--- config.mk ---
export PLATFORM = asap7
export DESIGN_NAME = puf_meas_ctrl_flat
export DESIGN_NICKNAME = d
export VERILOG_FILES = /design/src/rtl/puf_meas_ctrl_if.sv /design/src/rtl/puf_meas_ctrl.sv /design/src/flat_wrapper.sv
export SDC_FILE = /design/constraint.sdc
export NUM_CORES = 1
export LEC_CHECK = 0
export BUFFER_PORTS_ARGS = -buffer_cell BUFx2_ASAP7_75t_R
export CAP_MARGIN = 20
export CORE_AREA = 2.5 2.5 10.2 10.4
export CORNER = BC
export DETAILED_ROUTE_END_ITERATION = 8
export DIE_AREA = 0 0 12.7 12.9
export PLACE_DENSITY_LB_ADDON = 0.15
export RECOVER_POWER = 100
export SLEW_MARGIN = 30
export SYNTH_ARGS = -nofsm -noshare
export SYNTH_HDL_FRONTEND = slang
export SYNTH_SLANG_ARGS = --single-unit
--- constraint.sdc ---
# times in ps, capacitances in fF
create_clock -name clk -period 280 [get_ports clk]
set_clock_uncertainty 20 [all_clocks]
set_input_delay 28 -clock clk [delete_from_list [all_inputs] [get_ports clk]]
set_output_delay 28 -clock clk [all_outputs]
set_load 1 [all_outputs]
--- src/rtl/puf_meas_ctrl_if.sv ---
// Handshake and data bundle between the PUF measurement sequencer,
// the window counter / RO mux and the response host.
interface puf_meas_ctrl_if #(
    parameter int RESP_BITS = 8,
    parameter int CHAL_W    = 3,
    parameter int OSC_W     = 16
);

    logic                 i_start;
    logic                 i_cnt_valid;
    logic [OSC_W-1:0]     i_osc_a;
    logic [OSC_W-1:0]     i_osc_b;
    logic                 i_resp_ack;

    logic                 o_cnt_en;
    logic                 o_osc_clr;
    logic [CHAL_W-1:0]    o_chal;
    logic [RESP_BITS-1:0] o_resp;
    logic                 o_resp_valid;
    logic                 o_busy;
    logic                 o_err;

    modport master (
        output i_start,
        output i_cnt_valid,
        output i_osc_a,
        output i_osc_b,
        output i_resp_ack,
        input  o_cnt_en,
        input  o_osc_clr,
        input  o_chal,
        input  o_resp,
        input  o_resp_valid,
        input  o_busy,
        input  o_err
    );

    modport slave (
        input  i_start,
        input  i_cnt_valid,
        input  i_osc_a,
        input  i_osc_b,
        input  i_resp_ack,
        output o_cnt_en,
        output o_osc_clr,
        output o_chal,
        output o_resp,
        output o_resp_valid,
        output o_busy,
        output o_err
    );

endinterface

--- src/rtl/puf_meas_ctrl.sv ---
// Ring-oscillator PUF measurement sequencer: one window per challenge,
// compares frozen edge counts and assembles the response word.
module puf_meas_ctrl #(
    parameter int RESP_BITS = 8,
    parameter int CHAL_W    = 3,
    parameter int OSC_W     = 16,
    parameter int TIMEOUT   = 63,
    parameter int TO_W      = 6
) (
    input  logic           clk,
    input  logic           rst_n,
    puf_meas_ctrl_if.slave bus
);

    typedef enum logic [2:0] {
        S_IDLE,
        S_CLEAR,
        S_MEASURE,
        S_EVAL,
        S_NEXT,
        S_DONE
    } state_t;

    state_t state;
    state_t state_nxt;

    logic [TO_W-1:0]      to_cnt;
    logic [CHAL_W-1:0]    chal_q;
    logic [RESP_BITS-1:0] resp_q;
    logic                 cnt_en_q;
    logic                 osc_clr_q;
    logic                 resp_valid_q;
    logic                 busy_q;
    logic                 err_q;

    logic [OSC_W-1:0]     osc_a;
    logic [OSC_W-1:0]     osc_b;

    logic to_hit;
    logic chal_last;
    logic start_run;
    logic timed_out;
    logic bit_val;

    assign osc_a = bus.i_osc_a;
    assign osc_b = bus.i_osc_b;

    assign to_hit    = (to_cnt == TO_W'(TIMEOUT - 1));
    assign chal_last = (chal_q == CHAL_W'(RESP_BITS - 1));
    assign bit_val   = (osc_a > osc_b);

    always_comb begin
        state_nxt = state;
        start_run = 1'b0;
        timed_out = 1'b0;
        unique case (state)
            S_IDLE: begin
                if (bus.i_start) begin
                    start_run = 1'b1;
                    state_nxt = S_CLEAR;
                end
            end
            S_CLEAR: begin
                state_nxt = S_MEASURE;
            end
            S_MEASURE: begin
                // a window completing on the timeout cycle still counts
                if (bus.i_cnt_valid) begin
                    state_nxt = S_EVAL;
                end else if (to_hit) begin
                    timed_out = 1'b1;
                    state_nxt = S_IDLE;
                end
            end
            S_EVAL: begin
                state_nxt = S_NEXT;
            end
            S_NEXT: begin
                state_nxt = chal_last ? S_DONE : S_CLEAR;
            end
            S_DONE: begin
                if (bus.i_resp_ack) begin
                    state_nxt = S_IDLE;
                end
            end
            default: begin
                state_nxt = S_IDLE;
            end
        endcase
    end

    always_ff @(posedge clk or negedge rst_n) begin
        if (!rst_n) begin
            state        <= S_IDLE;
            cnt_en_q     <= 1'b0;
            osc_clr_q    <= 1'b0;
            resp_valid_q <= 1'b0;
            busy_q       <= 1'b0;
        end else begin
            state        <= state_nxt;
            cnt_en_q     <= (state_nxt == S_MEASURE);
            osc_clr_q    <= (state_nxt == S_CLEAR);
            resp_valid_q <= (state_nxt == S_DONE);
            busy_q       <= (state_nxt != S_IDLE);
        end
    end

    always_ff @(posedge clk or negedge rst_n) begin
        if (!rst_n) begin
            to_cnt <= '0;
        end else if (state == S_CLEAR) begin
            to_cnt <= '0;
        end else if (state == S_MEASURE) begin
            to_cnt <= to_cnt + 1'b1;
        end
    end

    always_ff @(posedge clk or negedge rst_n) begin
        if (!rst_n) begin
            chal_q <= '0;
        end else if (start_run) begin
            chal_q <= '0;
        end else if (state == S_NEXT && !chal_last) begin
            chal_q <= chal_q + 1'b1;
        end
    end

    // counts are frozen here since the enable dropped entering EVAL
    always_ff @(posedge clk or negedge rst_n) begin
        if (!rst_n) begin
            resp_q <= '0;
        end else if (start_run) begin
            resp_q <= '0;
        end else if (state == S_EVAL) begin
            resp_q[chal_q] <= bit_val;
        end
    end

    always_ff @(posedge clk or negedge rst_n) begin
        if (!rst_n) begin
            err_q <= 1'b0;
        end else if (start_run) begin
            err_q <= 1'b0;
        end else if (timed_out) begin
            err_q <= 1'b1;
        end
    end

    assign bus.o_cnt_en     = cnt_en_q;
    assign bus.o_osc_clr    = osc_clr_q;
    assign bus.o_chal       = chal_q;
    assign bus.o_resp       = resp_q;
    assign bus.o_resp_valid = resp_valid_q;
    assign bus.o_busy       = busy_q;
    assign bus.o_err        = err_q;

`ifndef SYNTHESIS
    a_chal_range: assert property (
        @(posedge clk) disable iff (!rst_n)
        chal_q <= CHAL_W'(RESP_BITS - 1)
    );

    a_done_hold: assert property (
        @(posedge clk) disable iff (!rst_n)
        (state == S_DONE && !bus.i_resp_ack)
        |=> ($stable(resp_q) && resp_valid_q)
    );

    a_en_busy: assert property (
        @(posedge clk) disable iff (!rst_n)
        cnt_en_q |-> busy_q
    );
`endif

endmodule

--- src/flat_wrapper.sv ---
// flat-port wrapper written by rule: the top's interface ports become plain ports
module puf_meas_ctrl_flat 
#(
    parameter int RESP_BITS = 8,
    parameter int CHAL_W    = 3,
    parameter int OSC_W     = 16,
    parameter int TIMEOUT   = 63,
    parameter int TO_W      = 6
)
  (clk, rst_n, bus_i_start, bus_i_cnt_valid, bus_i_osc_a, bus_i_osc_b, bus_i_resp_ack, bus_o_cnt_en, bus_o_osc_clr, bus_o_chal, bus_o_resp, bus_o_resp_valid, bus_o_busy, bus_o_err);
  puf_meas_ctrl_if #(.RESP_BITS(RESP_BITS), .CHAL_W(CHAL_W), .OSC_W(OSC_W)) bus_i ();
  input  logic clk;
  input  logic rst_n;
  input wire logic [$bits(bus_i.i_start)-1:0] bus_i_start;
  input wire logic [$bits(bus_i.i_cnt_valid)-1:0] bus_i_cnt_valid;
  input wire logic [$bits(bus_i.i_osc_a)-1:0] bus_i_osc_a;
  input wire logic [$bits(bus_i.i_osc_b)-1:0] bus_i_osc_b;
  input wire logic [$bits(bus_i.i_resp_ack)-1:0] bus_i_resp_ack;
  output wire logic [$bits(bus_i.o_cnt_en)-1:0] bus_o_cnt_en;
  output wire logic [$bits(bus_i.o_osc_clr)-1:0] bus_o_osc_clr;
  output wire logic [$bits(bus_i.o_chal)-1:0] bus_o_chal;
  output wire logic [$bits(bus_i.o_resp)-1:0] bus_o_resp;
  output wire logic [$bits(bus_i.o_resp_valid)-1:0] bus_o_resp_valid;
  output wire logic [$bits(bus_i.o_busy)-1:0] bus_o_busy;
  output wire logic [$bits(bus_i.o_err)-1:0] bus_o_err;
  assign bus_i.i_start = bus_i_start;
  assign bus_i.i_cnt_valid = bus_i_cnt_valid;
  assign bus_i.i_osc_a = bus_i_osc_a;
  assign bus_i.i_osc_b = bus_i_osc_b;
  assign bus_i.i_resp_ack = bus_i_resp_ack;
  assign bus_o_cnt_en = bus_i.o_cnt_en;
  assign bus_o_osc_clr = bus_i.o_osc_clr;
  assign bus_o_chal = bus_i.o_chal;
  assign bus_o_resp = bus_i.o_resp;
  assign bus_o_resp_valid = bus_i.o_resp_valid;
  assign bus_o_busy = bus_i.o_busy;
  assign bus_o_err = bus_i.o_err;
  puf_meas_ctrl #(.RESP_BITS(RESP_BITS), .CHAL_W(CHAL_W), .OSC_W(OSC_W), .TIMEOUT(TIMEOUT), .TO_W(TO_W)) u_core (.clk(clk), .rst_n(rst_n), .bus(bus_i));
endmodule
==> qor.csv, run 1 <==
stage;metric;value;unit
cts;Gates resized, CTS repair;0;
worst_setup_path;R2R Path End;u_core.bus.o_chal[2];
sta;worst slew pin tran;83.4;ps
detailed_routing;WL M3;236;µm
sta;Max Slew Vio Count;0;
die;chip width;12.7;µm
cts;clk sinks;25;
worst_setup_path;Max FO, Critical Path;12;
detailed_routing;Routed WL;544;µm
cts;H-tree levels;1;
global_routing;first-pass GRT wire length;864;µm
sta;Final Worst Setup Slack;45.8;ps
synth;Seq/Total Area, Yosys;0.369;
detailed_routing;post-route M2 wirelength;190;µm
cts;post-CTS setup buffer count;0;
synth;syn avg cell area;0.128;µm²
sta;Max Freq;4270;MHz
synth;Synth Instances;200;
flow_run;Max Cap Viol;0;
die;core area;57.6;µm²
worst_setup_path;Worst EP arrival;239;ps
synth;Synth area leader;DFFASRHQNx1;
layout;share of layout cells above drive strength 1;0.366;
detailed_routing;ANT nets after route;0;
detailed_routing;DR vias;1941;
layout;fin cells;335;
cts;clk slew on worst S/H paths;33;ps
cts;TritonCTS buffer count;3;
sta;final hold viol count;0;
outcome;status;completed;
detailed_routing;DRT Pass-1 Iters;4;
placement;HPWL after DPL;465;µm
die;die area;164;µm²
pwr;worst vdd rail ir drop;0.00343;V
synth;Synth top area share;0.369;
worst_setup_path;Startpoint Class;register;
layout;Antenna Cells;0;
pwr;Pleak;16.1;nW
pwr;power per cell area;18200;nW/µm²
pwr;switching power;0.248;mW
worst_setup_path;CP Class;register to register;
global_routing;via count of the first global-routing pass;1861;
pwr;Sw Share;0.419;
synth;flops & latches, synth;25;
detailed_routing;DR iter-0 viols;57;
cts;clock root buffer;BUFx2;
pwr;Clock power frac;0.138;
cts;Clk Latency, worst-skew pair;38;ps
detailed_routing;DRC Markers;0;
synth;ranking of synthesized cells by area;DFFASRHQNx1 (37%), INVx1 (6.6%), NOR2x1 (5.4%), OR3x1 (5.4%), XNOR2x2 (4.4%);
layout;filler instances;336;
worst_setup_path;register-to-register setup slack;46;ps
pwr;combinational power share;0.521;
min_path;HP Class;input pin to register;
worst_setup_path;Setup crit start;u_core.state[2];
detailed_routing;M4 wire len;79;µm
global_routing;pin count of the biggest net entering global routing;26;
detailed_routing;vias per inst;5.79;
placement;quantity of I/O buffers inserted on ports;52;
cts;Hold Buf Count CTS;3;
layout;area growth from synthesis to layout;26.3;%
worst_setup_path;R2R depth;6;
synth;Netlist cell types;34;
die;Cell Rows;28;
layout;most common cell after layout, fill and taps aside;BUFx2;
die;height of the chip;12.9;µm
sta;final setup fails;0;
placement;pre-CTS setup slack;50.9;ps
cts;CTS tree;built;
global_routing;total gr overflow;0;
synth;warnings from Yosys;1;
sta;setup_tns;0;ps
worst_setup_path;Critical Path Sink;u_core.bus.o_chal[2];
global_routing;overall global routing resource usage;0.0398;
placement;routability cong.;0.534;
die;num ports;53;
sta;minimum clock period;234;ps
sta;Slew HR;0.739;
synth;Post-Syn Area;25.7;µm²
worst_setup_path;CP required;285;ps
detailed_routing;post-DR wirelength/cell;1.62;µm
worst_setup_path;Worst setup EP type;register;
sta;final period utilization;0.836;
sta;RSZ-0062 raised after global routing;no;
pwr;Seq pwr share;0.342;
pwr;cell-internal power;0.344;mW
layout;final net count;317;
layout;most frequent cells in the layout;BUFx2 (61), INVx1 (39), DFFASRHQNx1 (25), TIEHIx1 (25);
detailed_routing;DR top layer;M5;
worst_setup_path;Reg-to-Reg Start;u_core.state[2];
die;Starting Density;0.446;
cts;Clock Tree Buf Depth;2;
layout;final core utilization;0.564;
sta;Min Hold Slack;4.33;ps
placement;Placed Cells incl. Taps;326;
logic make-up after synthesis:
group,share of synthesized area
xor+xnor,0.0897
flops,0.369
buf+inv,0.0959
fa+ha+maj,0.00511
simple gates,0.221
other cells,0.00170
compound gates,0.218
state kept, by name, indices dropped and copies added, names as in the netlist:
name	flops
u_core.bus.o_busy	1
u_core.bus.o_chal	3
u_core.bus.o_cnt_en	1
u_core.bus.o_err	1
u_core.bus.o_osc_clr	1
u_core.bus.o_resp	8
u_core.bus.o_resp_valid	1
u_core.state	3
u_core.to_cnt	6
layout make-up:
type / instances / area (µm²) / area share
tie cells: 25 / 1.09 / 0.0337
inverters: 40 / 1.76 / 0.0544
well taps: 56 / 1.63 / 0.0503
flip-flops and latches: 25 / 9.48 / 0.292
repair buffers: 59 / 4.32 / 0.133
multi-input cells: 126 / 13.7 / 0.422
clock buffers: 4 / 0.452 / 0.0139
layer usage:
| metal | vias up | GRT usage |
|---|---|---|
| M1 | 799 | - |
| M2 | 1031 | 0.0745 |
| M3 | 84 | 0.0725 |
| M4 | 27 | 0.0285 |
| M5 | 0 | 0.0213 |
| M6 | 0 | 0 |
| M7 | - | 0 |
power by group through the flow:
stage | logic [mW] | registers, mW | clock network [mW]
6_report | 0.308 | 0.202 | 0.0815
5_1_grt | 0.324 | 0.205 | 0.0863
4_1_cts | 0.310 | 0.202 | 0.0822
3_5_place_dp | 0.309 | 0.206 | 0
3_3_place_gp | 0.307 | 0.206 | 0
2_1_floorplan | 0.268 | 0.191 | 0
worst min path at each step:
stage	startpoint	end	slack (ps)	cells after the start
after floorplan	rst_n	u_core.bus.o_busy	-9	0
after global placement	rst_n	u_core.bus.o_busy	22	1
after detailed placement	rst_n	u_core.bus.o_err	23	1
after CTS	bus_i_resp_ack	u_core.bus.o_resp_valid	0.08	4
after global routing	bus_i_start	u_core.bus.o_err	2	3
final	bus_i_start	u_core.bus.o_err	4	3
critical path, cell delays in order (launching register included):
cell and delay (ps):
DFFASRHQNx1 62, NAND2x1 19, OR3x1 43, OAI21x1 13, OA211x2 29, AND3x1 19, OA21x2 15
Yosys cell counts, drive strengths merged:
cell / count
OA21: 7
OR5: 1
OAI21: 5
AO22: 4
DFFASRHQN: 25
XNOR2: 11
OR4: 2
AO221: 2
AO21: 12
AO31: 1
AND4: 4
OA211: 5
MAJ: 1
NAND2: 5
OR2: 3
OR3: 16
AND3: 5
AOI221: 1
AND2: 8
BUF: 8
XOR2: 3
INV: 40
TIEHI: 1
AOI21: 3
NOR2: 16
AND5: 1
AO32: 9
NOR3: 1
per-stage QoR:
stage	area (µm²)	power [mW]
floorplan	26.7	0.459
global placement	31.6	0.513
detailed placement	31.6	0.515
CTS	32.3	0.595
global route	32.4	0.616
finish	32.4	0.591
No activity file was read; power rests on OpenSTA's default activity.
==> inputs of run 2 (changes only) <==
clock period = 220 ps   (was 280 ps; I/O delays follow)
==> run 2 against run 1 <==
Effect of this change:
- combinational power is 50% higher
- flip-flop and latch count stayed put
- critical path depth stayed put
- sequential power is 17% higher
- setup slack worse by 37 ps
- cell area is 3.0% higher
- hold slack better by 0.55 ps
- via count is 1.6% higher
- clock power is 25% higher
- cell count is 3.6% higher
- non-clock buffer count is 12 higher
- clock-buffer cell count stayed put
- critical path type unchanged
- largest power group unchanged
- highest routed layer unchanged
==> qor.csv, run 2 (synthesis results as in run 1) <==
stage;metric;value;unit;change
outcome;status;completed;;unchanged
flow_run;Max Cap Viol;0;;unchanged
die;chip width;12.7;µm;unchanged
die;Cell Rows;28;;unchanged
sta;Slew HR;0.747;;was 0.739
global_routing;M2 Usage GRT;0.0741;;was 0.0745
worst_setup_path;CP required;224;ps;was 285 ps
sta;worst slew pin tran;80.9;ps;was 83.4 ps
detailed_routing;ANT nets after route;0;;unchanged
pwr;Pwr Total;0.799;mW;was 0.591 mW
pwr;Pleak;17.0;nW;was 16.1 nW
sta;final setup fails;0;;unchanged
die;core area;57.6;µm²;unchanged
global_routing;M3 usage;0.0771;;was 0.0725
cts;Clk Latency, worst-skew pair;37;ps;was 38 ps
worst_setup_path;Worst setup EP type;register;;unchanged
detailed_routing;post-DR wirelength/cell;1.57;µm;was 1.62 µm
die;num ports;53;;unchanged
worst_setup_path;Worst EP arrival;214;ps;was 239 ps
sta;minimum clock period;211;ps;was 234 ps
cts;Clock Tree Buf Depth;2;;unchanged
pwr;worst vdd rail ir drop;0.00446;V;was 0.00343 V
detailed_routing;DR iter-0 viols;32;;was 57
worst_setup_path;cell family with most CP delay;simple AND/OR/NAND/NOR gates;;unchanged
sta;RSZ-0062 raised after global routing;no;;unchanged
detailed_routing;vias per inst;5.69;;was 5.79
placement;Placed Cells incl. Taps;336;;was 326
global_routing;total gr overflow;0;;unchanged
detailed_routing;DR vias;1973;;was 1,941
worst_setup_path;CP Buf/Inv Count;1;;was 0
cts;TritonCTS buffer count;3;;unchanged
worst_setup_path;Worst path max stage delay;58;ps;was 62 ps
global_routing;via count of the first global-routing pass;1925;;was 1,861
worst_setup_path;CP Cell Sequence;INVx1 -> OR3x1 -> OR2x2 -> OR3x1 -> NOR2x1 -> AO32x1;;was NAND2x1 -> OR3x1 -> OAI21x1 -> OA211x2 -> AND3x1 -> OA21x2
die;height of the chip;12.9;µm;unchanged
layout;most frequent cells in the layout;BUFx2 (66), INVx1 (39), DFFASRHQNx1 (25), TIEHIx1 (25);;was BUFx2 (61), INVx1 (39), DFFASRHQNx1 (25), TIEHIx1 (25)
cts;CTS tree;built;;unchanged
layout;final core utilization;0.581;;was 0.564
layout;Antenna Cells;0;;unchanged
die;Starting Density;0.446;;unchanged
cts;post-CTS setup buffer count;0;;unchanged
global_routing;pin count of the biggest net entering global routing;26;;unchanged
cts;clk sinks;25;;unchanged
placement;routability cong.;0.558;;was 0.534
layout;share of layout cells above drive strength 1;0.392;;was 0.366
worst_setup_path;Max FO, Critical Path;4;;was 12
layout;max reg flops;8;;unchanged
sta;Max Freq;4750;MHz;was 4270 MHz
global_routing;first-pass GRT wire length;882;µm;was 864 µm
worst_setup_path;CP Class;register to register;;unchanged
cts;Hold Buf Count CTS;7;;was 3
worst_setup_path;CP max stage cell;DFFASRHQNx1;;unchanged
sta;Max Slew Vio Count;0;;unchanged
pwr;power per cell area;23900;nW/µm²;was 18,200 nW/µm²
cts;clock root buffer;BUFx2;;unchanged
placement;HPWL after DPL;472;µm;was 465 µm
placement;quantity of I/O buffers inserted on ports;52;;unchanged
detailed_routing;Routed WL;545;µm;was 544 µm
worst_setup_path;Startpoint Class;register;;unchanged
layout;area growth from synthesis to layout;30.1;%;was 26.3%
layout;fin cells;347;;was 335
detailed_routing;DRC Markers;0;;unchanged
min_path;HP Class;input pin to asynchronous set/reset pin;;was input pin to register
cts;H-tree levels;1;;unchanged
cts;clk slew on worst S/H paths;32;ps;was 33 ps
worst_setup_path;cell mode on critical path;OR3x1;;
layout;most common cell after layout, fill and taps aside;BUFx2;;unchanged
sta;final period utilization;0.958;;was 0.836
global_routing;GR peak layer;M3;;was M2
die;die area;164;µm²;unchanged
global_routing;M4 Use GR;0.0283;;was 0.0285
global_routing;overall global routing resource usage;0.0408;;was 0.0398
detailed_routing;DRT Pass-1 Iters;3;;was 4
sta;final hold viol count;0;;unchanged
cts;Gates resized, CTS repair;0;;unchanged
layout;final net count;329;;was 317
sta;setup_tns;0;ps;unchanged
==> run 2: cell count changes in the layout (fill, tap and decap cells not counted) <==
cell   previous run  this run
BUFx3             1         8
BUFx2            61        66
==> run 2: worst paths after layout <==
path,startpoint,depth (start not counted),endpoint,slack [ps]
hold / removal,rst_n,4,u_core.bus.o_busy,5
hold reg to reg,u_core.bus.o_resp[7],2,u_core.bus.o_resp[7],30
setup / recovery,u_core.state[2],6,u_core.bus.o_resp[7],9
setup reg to reg,u_core.state[2],6,u_core.bus.o_resp[7],9
min in group clk,bus_i_resp_ack,5,u_core.bus.o_resp_valid,7
max in group asynchronous,rst_n,4,u_core.bus.o_resp[5],153
==> run 2: where the power goes <==
| part | internal (mW) | switching (mW) | total [mW] |
|---|---|---|---|
| Combinational | 0.220 | 0.242 | 0.461 |
| Sequential | 0.207 | 0.0288 | 0.236 |
| Clock | 0.0496 | 0.0527 | 0.102 |
| Total | 0.476 | 0.323 | 0.799 |
==> run 2: routing by layer <==
layer,vias to the layer above,wire length (µm)
M7,-,0
M6,0,0
M5,0,36
M4,26,78
M3,96,241
M2,1027,189
M1,824,-
==> run 2: area by class of cell <==
type	count	area [µm²]
Fill cell	356	24.1
Multi-Input combinational cell	126	13.7
Sequential cell	25	9.48
Timing Repair Buffer	71	5.29
Inverter	40	1.76
Tap cell	56	1.63
Tie cell	25	1.09
Clock buffer	4	0.452
==> run 2: worst min-delay path, delay by kind of cell <==
kind / cells / cell delay (ps)
buffers and inverters: 4 / 69
==> run 2: stage by stage <==
step / setup slack (ps) / hold WS, ps / instance area [µm²]
after global placement: 9.94 / 16.2 / 32.5
after CTS: 10.3 / 5.08 / 33.5
after global routing: 3.31 / 5.73 / 33.4
after detailed placement: 7.15 / 16.1 / 32.5
after floorplan: 11.3 / -14.9 / 26.7
final: 9.32 / 4.88 / 33.4
==> inputs of run 3 (changes only) <==
PLACE_DENSITY_LB_ADDON = 0.25   (was 0.15)
==> run 3 against run 2 <==
Effect of this change:
- utilization fell by 0.18 points
- power fell by 0.90%
- via count rose by 0.66%
- non-clock buffer count fell by 1
- combinational power fell by 2%
- register-to-register slack improved by 6 ps
- cell area fell by 0.31%
- clock power barely moved
- critical path depth did not move
- cell count fell by 0.29%
- sequential share of layout area rose by 0.087 points
- critical path type unchanged
==> qor.csv, run 3 (synthesis results as in run 1) <==
stage;metric;value;unit;change
placement;quantity of I/O buffers inserted on ports;52;;unchanged
min_path;HP Class;input pin to asynchronous set/reset pin;;unchanged
detailed_routing;DR iter-0 viols;35;;was 32
worst_setup_path;Startpoint Class;register;;unchanged
layout;max reg flops;8;;unchanged
sta;minimum clock period;205;ps;was 211 ps
die;Cell Rows;28;;unchanged
die;chip width;12.7;µm;unchanged
global_routing;M4 Use GR;0.0304;;was 0.0283
detailed_routing;DRT Pass-1 Iters;4;;was 3
global_routing;overall global routing resource usage;0.0407;;was 0.0408
die;core area;57.6;µm²;unchanged
cts;post-CTS setup buffer count;0;;unchanged
placement;HPWL after DPL;474;µm;was 472 µm
sta;Max Slew Vio Count;0;;unchanged
pwr;worst vdd rail ir drop;0.00462;V;was 0.00446 V
global_routing;via count of the first global-routing pass;1930;;was 1,925
layout;area growth from synthesis to layout;29.7;%;was 30.1%
detailed_routing;vias per inst;5.74;;was 5.69
layout;most frequent cells in the layout;BUFx2 (67), INVx1 (39), DFFASRHQNx1 (25), TIEHIx1 (25);;was BUFx2 (66), INVx1 (39), DFFASRHQNx1 (25), TIEHIx1 (25)
detailed_routing;DRC Markers;0;;unchanged
sta;setup_tns;0;ps;unchanged
pwr;Pleak;16.9;nW;was 17.0 nW
layout;most common cell after layout, fill and taps aside;BUFx2;;unchanged
cts;Clock Tree Buf Depth;2;;unchanged
layout;area of the multi-input gates;13.7;µm²;unchanged
die;Starting Density;0.446;;unchanged
global_routing;M3 usage;0.0707;;was 0.0771
sta;worst slew pin tran;78.9;ps;was 80.9 ps
cts;Clk Latency, worst-skew pair;36;ps;was 37 ps
worst_setup_path;Worst EP arrival;209;ps;was 214 ps
cts;CTS tree;built;;unchanged
layout;Antenna Cells;0;;unchanged
global_routing;first-pass GRT wire length;877;µm;was 882 µm
cts;TritonCTS buffer count;3;;unchanged
cts;H-tree levels;1;;unchanged
die;height of the chip;12.9;µm;unchanged
detailed_routing;ANT nets after route;0;;unchanged
detailed_routing;post-DR wirelength/cell;1.60;µm;was 1.57 µm
worst_setup_path;Max FO, Critical Path;6;;was 4
layout;filler instances;361;;was 356
detailed_routing;Routed WL;554;µm;was 545 µm
placement;pre-CTS setup slack;8.79;ps;was 7.15 ps
sta;Final Worst Setup Slack;15.2;ps;was 9.32 ps
flow_run;Max Cap Viol;0;;unchanged
global_routing;M2 Usage GRT;0.0785;;was 0.0741
sta;final setup fails;0;;unchanged
sta;final hold viol count;0;;unchanged
sta;final period utilization;0.931;;was 0.958
global_routing;pin count of the biggest net entering global routing;26;;unchanged
global_routing;total gr overflow;0;;unchanged
sta;Slew HR;0.754;;was 0.747
layout;FF+latch area;9.48;µm²;unchanged
pwr;power per cell area;23800;nW/µm²;was 23,900 nW/µm²
worst_setup_path;Worst setup EP type;register;;unchanged
worst_setup_path;CP required;224;ps;about the same
placement;routability cong.;0.546;;was 0.558
cts;Gates resized, CTS repair;0;;unchanged
layout;final net count;328;;was 329
worst_setup_path;CP Class;register to register;;unchanged
sta;RSZ-0062 raised after global routing;no;;unchanged
cts;clk sinks;25;;unchanged
detailed_routing;DR vias;1986;;was 1,973
layout;share of layout cells above drive strength 1;0.390;;was 0.392
die;num ports;53;;unchanged
cts;clk slew on worst S/H paths;32;ps;about the same
sta;Max Freq;4880;MHz;was 4750 MHz
cts;clock root buffer;BUFx2;;unchanged
outcome;status;completed;;unchanged
die;die area;164;µm²;unchanged
global_routing;GR peak layer;M2;;was M3
[run 3: worst paths after layout]
kind,start,end,slack [ps],cells after the start
min in group clk,bus_i_resp_ack,u_core.bus.o_resp_valid,7,5
max in group asynchronous,rst_n,u_core.bus.o_resp[4],154,4
min,rst_n,u_core.bus.o_err,5,4
max,u_core.state[0],u_core.bus.o_chal[1],15,6
max reg2reg,u_core.state[0],u_core.bus.o_chal[1],15,6
min reg2reg,u_core.bus.o_resp[3],u_core.bus.o_resp[3],29,2
[run 3: what timing repair did]
item,CTS,global route
hold buffers,7,0
hold endpoints to repair,29,0
setup endpoints to repair,0,0
[run 3: final cells by class]
class	instances	share of cell area
multi-input cells	126	0.411
repair buffers	70	0.156
well taps	56	0.0490
inverters	40	0.0530
tie cells	25	0.0328
flip-flops and latches	25	0.284
clock buffers	4	0.0136
[run 3: stage by stage]
step | area, µm² | hold WS [ps] | instances | power (mW) | utilization
6_report | 33.3 | 5.38 | 346 | 0.792 | 0.579
4_1_cts | 33.4 | 5.11 | 346 | 0.804 | 0.580
3_5_place_dp | 32.4 | 16.4 | 335 | 0.696 | 0.563
2_1_floorplan | 26.7 | -14.9 | 224 | 0.584 | -
5_1_grt | 33.3 | 5.22 | 346 | 0.826 | 0.579
3_3_place_gp | 32.4 | 16.0 | 335 | 0.693 | 0.563
[run 3: report_power, final]
part	switching [mW]	leakage (nW)	internal, mW
Combinational	0.239	13.9	0.215
Sequential	0.0296	2.64	0.207
Clock	0.0521	0.359	0.0496
[run 3: routing by layer]
layer,wire (µm),part of all wire
M2,203,0.37
M3,228,0.41
M4,83,0.15
M5,38,0.069
M6,0,0
M7,0,0
[run 3: critical path, stage by stage (launching register included)]
cell and delay (ps):
DFFASRHQNx1 51, INVx1 19, AND2x2 21, AO21x1 15
OA211x2 29, AND4x1 23, AO21x1 12
